--- src/rtl/msk_rnd_pkg.sv ---
// Shared constants for the Trivium masking-randomness source: register geometry,
// tap positions (1-based, as in the cipher description), FSM encoding and sizing helpers.
package msk_rnd_pkg;

  localparam int TRIV_STATE = 288;
  localparam int KEY_W      = 80;
  localparam int IV_W       = 80;
  localparam int SEED_TOT   = KEY_W + IV_W;

  // Register A spans s1..s93, B spans s94..s177, C spans s178..s288.
  localparam int REG_A_LEN  = 93;
  localparam int REG_B_END  = 177;

  localparam int T1_A = 66,  T1_B = 93,  T1_AND0 = 91,  T1_AND1 = 92,  T1_X = 171;
  localparam int T2_A = 162, T2_B = 177, T2_AND0 = 175, T2_AND1 = 176, T2_X = 264;
  localparam int T3_A = 243, T3_B = 288, T3_AND0 = 286, T3_AND1 = 287, T3_X = 69;

  typedef enum logic [1:0] {
    ST_UNSEEDED = 2'd0,
    ST_SEED     = 2'd1,
    ST_WARMUP   = 2'd2,
    ST_RUN      = 2'd3
  } fsm_e;

  function automatic int warm_cycles(input int warmup, input int rnd_w);
    return (warmup + rnd_w - 1) / rnd_w;
  endfunction

  // One counter serves both the chunk index (0..n_chunks) and the warm-up cycle count.
  function automatic int cnt_width(input int n_chunks, input int warm_cyc);
    int mx;
    int w;
    mx = (n_chunks > warm_cyc - 1) ? n_chunks : warm_cyc - 1;
    w  = 1;
    while ((1 << w) <= mx) w++;
    return w;
  endfunction

endpackage

--- src/rtl/trivium_step_n.sv ---
// N Trivium steps chained combinationally; keystream bit of step k lands in z_o[k].
module trivium_step_n
  import msk_rnd_pkg::*;
#(
  parameter int N = 32
) (
  input  logic [TRIV_STATE-1:0] state_i,
  output logic [TRIV_STATE-1:0] state_o,
  output logic [N-1:0]          z_o
);

  logic [TRIV_STATE-1:0] s;
  logic [N-1:0]          z;
  logic                  t1, t2, t3;

  // Bit i-1 of the vector holds s_i.
  always_comb begin
    s  = state_i;
    z  = '0;
    t1 = 1'b0;
    t2 = 1'b0;
    t3 = 1'b0;
    for (int k = 0; k < N; k++) begin
      t1   = s[T1_A-1] ^ s[T1_B-1];
      t2   = s[T2_A-1] ^ s[T2_B-1];
      t3   = s[T3_A-1] ^ s[T3_B-1];
      z[k] = t1 ^ t2 ^ t3;
      t1   = t1 ^ (s[T1_AND0-1] & s[T1_AND1-1]) ^ s[T1_X-1];
      t2   = t2 ^ (s[T2_AND0-1] & s[T2_AND1-1]) ^ s[T2_X-1];
      t3   = t3 ^ (s[T3_AND0-1] & s[T3_AND1-1]) ^ s[T3_X-1];
      s    = {s[TRIV_STATE-2:REG_B_END], t2,
              s[REG_B_END-2:REG_A_LEN], t1,
              s[REG_A_LEN-2:0], t3};
    end
    state_o = s;
    z_o     = z;
  end

endmodule

--- src/rtl/msk_rnd_trivium_src.sv ---
// Trivium keystream source for gadget fresh randomness: serial key/IV seeding,
// discarded warm-up, then RND_W-bit words under a valid/ready handshake.
module msk_rnd_trivium_src
  import msk_rnd_pkg::*;
#(
  parameter int RND_W  = 32,
  parameter int SEED_W = 32,
  parameter int WARMUP = 1152
) (
  input  logic              clk,
  input  logic              rst,
  input  logic [SEED_W-1:0] seed_in,
  input  logic              seed_valid,
  output logic              seed_ready,
  input  logic              reseed,
  output logic [RND_W-1:0]  rnd_out,
  output logic              rnd_valid,
  input  logic              rnd_ready,
  output logic              busy
);

  localparam int N_CHUNKS = SEED_TOT / SEED_W;
  localparam int WARM_CYC = warm_cycles(WARMUP, RND_W);
  localparam int CNT_W    = cnt_width(N_CHUNKS, WARM_CYC);
  localparam logic [CNT_W-1:0] CHUNKS_ALL = CNT_W'(N_CHUNKS);
  localparam logic [CNT_W-1:0] WARM_LAST  = CNT_W'(WARM_CYC - 1);

  fsm_e                  fsm_q, fsm_d;
  logic [CNT_W-1:0]      cnt_q, cnt_d;
  logic [SEED_TOT-1:0]   seed_buf_q, seed_buf_d;
  logic [TRIV_STATE-1:0] st_q, st_d, st_step, st_load;
  logic [RND_W-1:0]      rnd_q, rnd_d, z_step;
  logic                  rnd_valid_q, rnd_valid_d;
  logic                  seed_full, seed_hs, warm_done, rnd_fill;

  trivium_step_n #(.N(RND_W)) u_step (
    .state_i (st_q),
    .state_o (st_step),
    .z_o     (z_step)
  );

  // Counter parked at N_CHUNKS marks the one-cycle state-load slot.
  assign seed_full = (cnt_q == CHUNKS_ALL);
  assign warm_done = (cnt_q == WARM_LAST);
  assign seed_hs   = seed_valid & seed_ready;
  // Fill rnd_out once on entry to RUN (priming), then on every accepted word.
  assign rnd_fill  = (fsm_q == ST_RUN) && (!rnd_valid_q || rnd_ready);

  always_comb begin
    st_load                      = '0;
    st_load[KEY_W-1:0]           = seed_buf_q[KEY_W-1:0];
    st_load[REG_A_LEN +: IV_W]   = seed_buf_q[SEED_TOT-1:KEY_W];
    st_load[TRIV_STATE-1 -: 3]   = 3'b111;
  end

  always_ff @(posedge clk or posedge rst) begin
    if (rst) fsm_q <= ST_UNSEEDED;
    else     fsm_q <= fsm_d;
  end

  always_comb begin
    fsm_d = fsm_q;
    if (reseed) begin
      fsm_d = ST_SEED;
    end else begin
      case (fsm_q)
        ST_SEED:   if (seed_full) fsm_d = ST_WARMUP;
        ST_WARMUP: if (warm_done) fsm_d = ST_RUN;
        default:   fsm_d = fsm_q;
      endcase
    end
  end

  always_comb begin
    seed_ready = (fsm_q == ST_SEED) && !seed_full;
    busy       = (fsm_q == ST_SEED) || (fsm_q == ST_WARMUP);
    rnd_valid  = rnd_valid_q;
    rnd_out    = rnd_q;
  end

  always_comb begin
    cnt_d       = cnt_q;
    seed_buf_d  = seed_buf_q;
    st_d        = st_q;
    rnd_d       = rnd_q;
    rnd_valid_d = rnd_valid_q;
    if (reseed) begin
      cnt_d       = '0;
      rnd_valid_d = 1'b0;
    end else begin
      case (fsm_q)
        ST_SEED: begin
          if (seed_hs) begin
            // Chunks enter at the top so chunk 0 ends up at bit 0.
            seed_buf_d = (seed_buf_q >> SEED_W) |
                         (SEED_TOT'(seed_in) << (SEED_TOT - SEED_W));
            cnt_d      = cnt_q + CNT_W'(1);
          end else if (seed_full) begin
            st_d  = st_load;
            cnt_d = '0;
          end
        end
        ST_WARMUP: begin
          st_d  = st_step;
          cnt_d = warm_done ? '0 : cnt_q + CNT_W'(1);
        end
        ST_RUN: begin
          if (rnd_fill) begin
            rnd_d       = z_step;
            st_d        = st_step;
            rnd_valid_d = 1'b1;
          end
        end
        default: ;
      endcase
    end
  end

  always_ff @(posedge clk or posedge rst) begin
    if (rst) begin
      cnt_q       <= '0;
      seed_buf_q  <= '0;
      st_q        <= '0;
      rnd_q       <= '0;
      rnd_valid_q <= 1'b0;
    end else begin
      cnt_q       <= cnt_d;
      seed_buf_q  <= seed_buf_d;
      st_q        <= st_d;
      rnd_q       <= rnd_d;
      rnd_valid_q <= rnd_valid_d;
    end
  end

endmodule

--- config.mk ---
export PLATFORM = asap7
export DESIGN_NAME = msk_rnd_trivium_src
export DESIGN_NICKNAME = d
export VERILOG_FILES = /design/src/rtl/msk_rnd_pkg.sv /design/src/rtl/trivium_step_n.sv /design/src/rtl/msk_rnd_trivium_src.sv
export SDC_FILE = /design/constraint.sdc
export NUM_CORES = 1
export LEC_CHECK = 0
export ABC_AREA = 1
export BUFFER_PORTS_ARGS = -buffer_cell BUFx2_ASAP7_75t_R
export CORE_ASPECT_RATIO = 0.5
export CORE_MARGIN = 1
export CORE_UTILIZATION = 44
export CORNER = TC
export CTS_CLUSTER_SIZE = 40
export DETAILED_ROUTE_END_ITERATION = 8
export GPL_TIMING_DRIVEN = 0
export PLACE_DENSITY = 0.7
export SLEW_MARGIN = 20
export SYNTH_ARGS = -nofsm -noshare
export SYNTH_HDL_FRONTEND = slang
export SYNTH_SLANG_ARGS = --single-unit
--- constraint.sdc ---
# times in ps, capacitances in fF
create_clock -name clk -period 1590 [get_ports clk]
set_input_delay 318 -clock clk [delete_from_list [all_inputs] [get_ports clk]]
set_output_delay 318 -clock clk [all_outputs]
set_load 5 [all_outputs]
==> results of run 1 <==
==> placed cells by master, fill, tap and decap left out, types with 2 or more instances in the layout <==
cell type	instances
INVx2	2
NAND3x1	5
BUFx10	4
XOR2x2	148
BUFx2	230
NAND2x2	3
DFFASRHQNx1	489
TIEHIx1	489
BUFx4f	12
NOR2x1	298
BUFx8	4
OAI21x1	301
AOI21x1	67
XNOR2x2	147
AO21x1	226
INVx5	3
INVx1	206
OAI22x1	125
NAND2x1	177
BUFx6f	4
OA21x2	65
BUFx24	6
INVx4	2
INVx3	6
OR2x2	64
AND2x2	32
BUFx3	15
BUFx16f	22
==> routing by layer <==
layer / share of wire / track usage / wire length, µm / vias to the layer above
M1: - / - / - / 8881
M2: 0.37 / 0.310 / 3840 / 15200
M3: 0.44 / 0.217 / 4600 / 2199
M4: 0.18 / 0.0563 / 1850 / 169
M5: 0.018 / 0.0138 / 194 / 4
M6: 0.00029 / 0 / 3 / 0
M7: 0 / 0 / 0 / -
==> worst max-delay path: stages, from the launching register on <==
cell and delay, ps:
DFFASRHQNx1 78, NAND2x1 35, NOR2x1 20, AOI21x1 42, BUFx2 43
==> state kept, by name, summed over array words and instances (netlist names) <==
name / count
rnd_out: 32
st_q: 288
fsm_q: 2
seed_buf_q: 160
rnd_valid: 1
cnt_q: 6
==> cell families after synthesis <==
| kind of cell | Yosys count |
|---|---|
| AO/OA/AOI/OAI | 785 |
| AND/OR/NAND/NOR | 583 |
| flip-flops | 489 |
| buffers and inverters | 397 |
| XOR/XNOR | 295 |
| other | 1 |
==> worst max-delay path by stage <==
stage | startpoint | end | cells after the start
floorplan | rst | cnt_q[0] | 1
global placement | rst | seed_buf_q[145] | 2
detailed placement | reseed | st_q[21] | 8
CTS | cnt_q[3] | seed_ready | 4
global route | fsm_q[0] | seed_ready | 4
finish | cnt_q[3] | seed_ready | 4
==> through the flow <==
stage               power (mW)  cell area [µm²]  instances  hold WS [ps]  utilization
floorplan                 1.52              417       3038          54.9            -
global placement          1.72              428       3305          56.5        0.480
detailed placement        1.73              431       3311          56.5        0.483
CTS                       1.97              441       3355          55.5        0.494
global route              2.03              441       3355          52.6        0.494
finish                    1.98              441       3355          51.7        0.494
==> power by group <==
| group | internal (mW) | switching, mW | total [mW] | leakage, nW |
|---|---|---|---|---|
| logic | 0.496 | 0.574 | 1.07 | 199 |
| registers | 0.517 | 0.146 | 0.664 | 76.9 |
| clock network | 0.119 | 0.130 | 0.249 | 14.8 |
| total | 1.13 | 0.850 | 1.98 | 290 |
==> area by class of cell <==
class	instances	share of cell area
Clock buffer	33	0.0199
Clock inverter	11	0.00218
Multi-Input combinational cell	1663	0.424
Inverter	210	0.0212
Tap cell	196	0.0130
Timing Repair Buffer	77	0.0177
Sequential cell	489	0.421
Tie cell	489	0.0485
Buffer	187	0.0333
==> flow_metrics.py, run 1 <==
metrics = {
    "status": {
        "status": "completed",
    },
    "layout": {
        "antennaDiodeCount": 0,
        "final.fill_count": 4382,
        "multiInputGateArea_um2": 187,
        "seqCellArea_um2": 185,
        "drive_gt1_frac": 0.244,
        "syn2layout_area_growth_pct": 11.3,
        "layout.nets": 3179,
    },
    "timing": {
        "setup_ws_ps": 951,
        "slew_violations": 0,
        "final.setup.tns_ps": 0,
        "rsz0062_at_grt": "no",
        "worst_pin_slew_ps": 210,
        "min_period_over_period": 0.402,
        "min_period_ps": 639,
        "slew_headroom": 0.344,
        "setup_violations": 0,
        "skew_ps": 12.4,
        "fmax_mhz": 1560,
        "hold_violations": 0,
    },
    "worst_setup_path": {
        "worstReg2RegStart": "cnt_q[3]",
        "crit_required_ps": 1272,
        "r2r_end": "seed_buf_q[47]",
        "rr_worst_depth": 9,
        "critPathLaunchType": "register",
        "cp-end-kind": "primary output",
        "reg2reg_slack_ps": 1172,
        "path_max_fanout": 7,
        "worstPathArrival_ps": 321,
        "crit_type": "reg2out",
    },
    "routing": {
        "post-route-drc-count": 0,
        "vias_per_cell": 7.88,
        "drtIter0Drc": 739,
        "vias": 26400,
        "drtPass1Iterations": 4,
        "routedWlPerCell_um": 3.13,
        "wl_mm": 10.5,
        "drtAntennaViolNets": 0,
    },
    "pwr": {
        "leakage_nw": 290,
        "p_per_area_nw_per_um2": 4500,
        "ir_drop_mv": 1.58,
    },
    "logic_synthesis": {
        "async_reset_ff_frac": 1.00,
        "netlist_top_cells_area": "DFFASRHQNx1 (47%), OAI21x1 (8.9%), NOR2x1 (6.6%)",
        "synth_comb_area_leader": "compound AO/OA/AOI/OAI gates",
        "synth_area_per_cell_um2": 0.155,
        "syn_area_um2": 396,
        "synth-compound-area-share": 0.221,
        "synth_commonest_cells": "DFFASRHQNx1 (489), OAI21x1 (301), NOR2x1 (298)",
        "synth_fa_ha_area_frac": 0,
        "yosys.area_share.xor_xnor": 0.119,
        "yosysUniqueCellTypes": 27,
        "yosysTopAreaCell": "DFFASRHQNx1",
        "yosys.area_share.simple": 0.130,
        "synth-main-ff-cell": "DFFASRHQNx1",
        "ys_seq_area_frac": 0.468,
        "yosysWarningCount": 1,
        "postSynthCellCount": 2550,
        "post-synth-top-count-cell": "DFFASRHQNx1",
        "ys_seq_elements": 489,
        "synth_top_area_frac": 0.468,
    },
    "floorplanning": {
        "die_area_um2": 1030,
        "die_width_um": 44.4,
        "start_util": 0.444,
        "rows": 78,
        "io_pins": 72,
        "core_area_um2": 893,
        "die_y_um": 23.2,
    },
    "clock_tree": {
        "clock_path_buffers": 3,
        "cts_tree": "built",
        "ctsRootBufferMaster": "BUFx8",
        "cts-resized-gates": 0,
        "cts_made_buffers": 25,
        "clkTransAtPathRegs_ps": 24,
        "cts_hold_buffers": 0,
        "cts.sinks": 489,
        "cts_setup_buffers": 0,
        "htreeDepth": 1,
        "clk_latency_ps": 103,
    },
    "min_path": {
        "holdCritPathClass": "reg2reg",
        "min_to": "st_q[214]",
        "hold_depth": 1,
        "hold_path_startpoint": "st_q[182]",
    },
    "grt": {
        "grt_pass1_wl_mm": 14.8,
        "grt.overflow.total": 0,
        "first_global_vias": 22300,
        "grt_usage": 0.121,
        "grt_max_degree": 89,
    },
    "place": {
        "place.gp.congestion": 0.642,
        "portBuffers": 71,
        "dp_hpwl_mm": 8.33,
        "pre_cts_ws_ps": 981,
    },
    "job": {
        "cap_viol_max_count": 0,
    },
}
No activity file was read; power rests on OpenSTA's default activity.
==> run 2, diff against run 1 <==
PLACE_DENSITY = 0.68   (was 0.7)
clock period = 655 ps   (was 1590 ps; I/O delays follow)
==> flow_metrics.py, run 2 (synthesis gave the netlist of run 1 again) <==
metrics = {
    "clock_tree": {
        "cts_tree": "built",
        "clock_path_buffers": 3,
        "cts_hold_buffers": 0,
        "ctsRootBufferMaster": "BUFx8",
        "htreeDepth": 1,
        "cts-resized-gates": 0,
        "cts.sinks": 489,
        "clkTransAtPathRegs_ps": 20,
        "cts_setup_buffers": 0,
        "clk_latency_ps": 103,
        "cts_made_buffers": 25,
    },
    "layout": {
        "antennaDiodeCount": 0,
        "drive_gt1_frac": 0.245,
        "largest_register_ffs": 288,
        "top_register": "st_q",
        "layout.nets": 3179,
        "layout_common_cells": "DFFASRHQNx1 (489), TIEHIx1 (489), OAI21x1 (301)",
        "final.fill_count": 4483,
        "fin_cells": 3356,
        "syn2layout_area_growth_pct": 11.5,
        "multiInputGateArea_um2": 187,
        "seqCellArea_um2": 185,
    },
    "timing": {
        "min_period_over_period": 0.688,
        "slew_violations": 0,
        "min_period_ps": 451,
        "holdWs_ps": 43.0,
        "rsz0062_at_grt": "no",
        "skew_ps": 12.3,
        "fmax_mhz": 2220,
        "worst_pin_slew_ps": 262,
        "final.setup.tns_ps": 0,
        "hold_violations": 0,
        "slew_headroom": 0.180,
        "setup_violations": 0,
    },
    "routing": {
        "wl_mm": 10.6,
        "routedWlPerCell_um": 3.17,
        "vias_per_cell": 7.91,
        "vias": 26500,
        "post-route-drc-count": 0,
        "drtPass1Iterations": 4,
        "drtAntennaViolNets": 0,
        "drtIter0Drc": 533,
    },
    "status": {
        "status": "completed",
    },
    "worst_setup_path": {
        "r2r_end": "seed_buf_q[48]",
        "path_max_fanout": 7,
        "critPathMaxStageDelay_ps": 77,
        "reg2reg_slack_ps": 238,
        "worstPathArrival_ps": 320,
        "critPathLaunchType": "register",
        "rr_worst_depth": 9,
        "cp_cell_sequence": "NAND2x1, NOR2x1, AOI21x1, BUFx2",
        "crit_type": "reg2out",
        "cp-end-kind": "primary output",
        "slowest_stage": "DFFASRHQNx1",
        "worstReg2RegStart": "cnt_q[3]",
        "crit_required_ps": 524,
    },
    "pwr": {
        "ir_drop_mv": 4.14,
        "p_per_area_nw_per_um2": 10900,
        "p_total_mw": 4.82,
        "leakage_nw": 291,
    },
    "place": {
        "place.gp.congestion": 0.650,
        "dp_cells": 3311,
        "dp_hpwl_mm": 8.42,
        "portBuffers": 71,
    },
    "floorplanning": {
        "io_pins": 72,
        "die_area_um2": 1030,
        "start_util": 0.444,
        "die_y_um": 23.2,
        "core_area_um2": 893,
        "die_width_um": 44.4,
        "rows": 78,
    },
    "grt": {
        "grt_pass1_wl_mm": 15.0,
        "grt_usage": 0.123,
        "first_global_vias": 22400,
        "grt_max_degree": 98,
        "grt.overflow.total": 0,
    },
    "min_path": {
        "holdCritPathClass": "in2async",
    },
    "job": {
        "cap_viol_max_count": 0,
    },
}
==> run 2: cell type report <==
class                      count  area share
multi-input combinational   1663       0.423
sequential                   489       0.420
tie                          489      0.0485
buffer                       187      0.0332
inverter                     210      0.0213
clock buffer                  30      0.0194
timing repair buffer          77      0.0177
tap                          196      0.0129
clock inverter                15     0.00406
==> run 2: worst max path at each step <==
stage / cells past startpoint / slack, ps / endpoint / startpoint
4_1_cts: 4 / 199 / seed_ready / fsm_q[0]
5_1_grt: 4 / 189 / seed_ready / fsm_q[0]
6_report: 4 / 204 / seed_ready / cnt_q[3]
3_3_place_gp: 2 / -138 / seed_buf_q[146] / rst
2_1_floorplan: 1 / 78 / cnt_q[0] / rst
3_5_place_dp: 8 / 231 / st_q[21] / reseed
==> run 2: per-stage QoR <==
step,area [µm²],util,worst slack (ps)
after global placement,428,0.480,-138
after floorplan,417,-,78.2
after global routing,441,0.494,189
after CTS,441,0.494,199
final,441,0.494,204
after detailed placement,431,0.483,231
==> run 2: where the power goes <==
part / internal, mW / switching [mW] / total (mW)
combinational: 1.21 / 1.40 / 2.60
clock: 0.288 / 0.321 / 0.608
sequential: 1.26 / 0.356 / 1.61
==> run 2: critical path: cells and delay by family, from the launching register on <==
kind,cells,cell delay [ps]
flip-flops,1,77
AND/OR/NAND/NOR,2,54
buffers and inverters,1,43
AO/OA/AOI/OAI,1,41
==> run 2: routing by layer <==
metal  GRT usage  wire [µm]
M7             0          0
M6             0          4
M5        0.0121        169
M4        0.0661       1960
M3         0.221       4650
M2         0.308       3850
==> run 3, diff against run 2 <==
clock period = 464 ps   (was 655 ps; I/O delays follow)
==> flow_metrics.py, run 3 (synthesis gave the netlist of run 1 again) <==
metrics = {
    "grt": {
        "grt_usage": 0.122,
        "first_global_vias": 22300,
        "grt_pass1_wl_mm": 14.9,
        "grt_max_degree": 116,
        "grt.overflow.total": 0,
    },
    "clock_tree": {
        "htreeDepth": 1,
        "clkTransAtPathRegs_ps": 21,
        "cts_hold_buffers": 0,
        "cts.sinks": 489,
        "clock_path_buffers": 3,
        "clk_latency_ps": 101,
        "cts_made_buffers": 24,
        "cts_setup_buffers": 0,
        "cts-resized-gates": 0,
        "ctsRootBufferMaster": "BUFx8",
        "cts_tree": "built",
    },
    "layout": {
        "largest_register_ffs": 288,
        "drive_gt1_frac": 0.244,
        "final.fill_count": 4386,
        "syn2layout_area_growth_pct": 11.6,
        "layout_common_cells": "DFFASRHQNx1 (489), TIEHIx1 (489), OAI21x1 (301)",
        "antennaDiodeCount": 0,
        "layout.nets": 3180,
        "top_register": "st_q",
    },
    "timing": {
        "min_period_over_period": 0.904,
        "final.setup.tns_ps": 0,
        "setup_violations": 0,
        "fmax_mhz": 2390,
        "hold_violations": 0,
        "holdWs_ps": 8.58,
        "slew_violations": 0,
        "slew_headroom": 0.144,
        "min_period_ps": 419,
        "skew_ps": 12.6,
        "worst_pin_slew_ps": 274,
        "rsz0062_at_grt": "no",
    },
    "routing": {
        "post-route-drc-count": 0,
        "vias_per_cell": 7.93,
        "drtPass1Iterations": 4,
        "drtIter0Drc": 606,
        "vias": 26600,
        "wl_mm": 10.6,
        "routedWlPerCell_um": 3.17,
        "drtAntennaViolNets": 0,
    },
    "job": {
        "cap_viol_max_count": 0,
    },
    "pwr": {
        "ir_drop_mv": 5.92,
        "leakage_nw": 292,
        "p_per_area_nw_per_um2": 15400,
    },
    "floorplanning": {
        "die_area_um2": 1030,
        "die_width_um": 44.4,
        "io_pins": 72,
        "start_util": 0.444,
        "rows": 78,
        "die_y_um": 23.2,
        "core_area_um2": 893,
    },
    "worst_setup_path": {
        "crit_type": "reg2reg",
        "cp-end-kind": "register",
        "path_max_fanout": 10,
        "worstPathArrival_ps": 494,
        "crit_required_ps": 538,
        "critPathLaunchType": "register",
    },
    "status": {
        "status": "completed",
    },
    "place": {
        "dp_hpwl_mm": 8.41,
        "place.gp.congestion": 0.652,
        "portBuffers": 71,
    },
    "min_path": {
        "holdCritPathClass": "in2reg",
    },
}
run 3: changes by cell type in the layout (fill, tap and decap cells not counted), moves of 2 or more:
cell	previous run	this run
INVx6	2	0
BUFx8	5	9
BUFx24	6	8
BUFx2	227	230
INVx5	2	0
INVx3	8	3
run 3: area by class of cell:
cell class | count | area, µm² | area share
clock buffers | 37 | 9.46 | 0.0214
clock inverters | 5 | 0.408 | 0.000924
multi-input cells | 1663 | 187 | 0.423
flip-flops and latches | 489 | 185 | 0.420
well taps | 196 | 5.72 | 0.0129
tie cells | 489 | 21.4 | 0.0484
inverters | 210 | 9.42 | 0.0213
plain buffers | 187 | 14.7 | 0.0332
repair buffers | 79 | 8.68 | 0.0196
run 3: metal layers:
metal,part of all wire,vias to the layer above,global-route usage,wire length [µm]
M1,-,8882,-,-
M2,0.37,15400,0.314,3910
M3,0.44,2198,0.221,4690
M4,0.18,159,0.0578,1870
M5,0.014,4,0.0116,153
M6,0.00019,2,0,2
M7,0.00028,-,0,3
run 3: path summary, 6_finish.rpt:
| path | depth (start not counted) | slack (ps) | endpoint | start |
|---|---|---|---|---|
| hold reg to reg | 1 | 55 | st_q[216] | st_q[184] |
| min in group asynchronous | 3 | 25 | st_q[49] | rst |
| setup reg to reg | 9 | 45 | seed_buf_q[47] | cnt_q[3] |
| hold / removal | 3 | 9 | seed_buf_q[158] | seed_in[30] |
| max in group asynchronous | 6 | 125 | seed_buf_q[134] | rst |
| setup / recovery | 9 | 45 | seed_buf_q[47] | cnt_q[3] |
run 3: metrics by stage:
step	setup WS, ps	power [mW]	util	instance area, µm²	instances
6_report	44.8	6.82	0.495	442	3355
3_5_place_dp	48.3	5.93	0.482	431	3310
4_1_cts	45.1	6.77	0.493	440	3352
3_3_place_gp	-148	5.89	0.480	428	3305
2_1_floorplan	40.2	5.22	-	417	3038
5_1_grt	26.9	6.99	0.495	442	3355
run 3: worst max-delay path, cell delays in order (launching register included):
cell and delay [ps]:
DFFASRHQNx1 76, NAND2x1 34, NOR2x1 20, AOI21x1 42
NAND2x1 26, NOR2x1 35, BUFx2 52, BUFx2 51
NAND2x1 33, OAI21x1 14
run 3: power by group:
group / leakage [nW] / total, mW / internal [mW] / switching, mW
Sequential: 76.9 / 2.28 / 1.77 / 0.505
Combinational: 200 / 3.68 / 1.70 / 1.98
Clock: 15.0 / 0.857 / 0.428 / 0.429
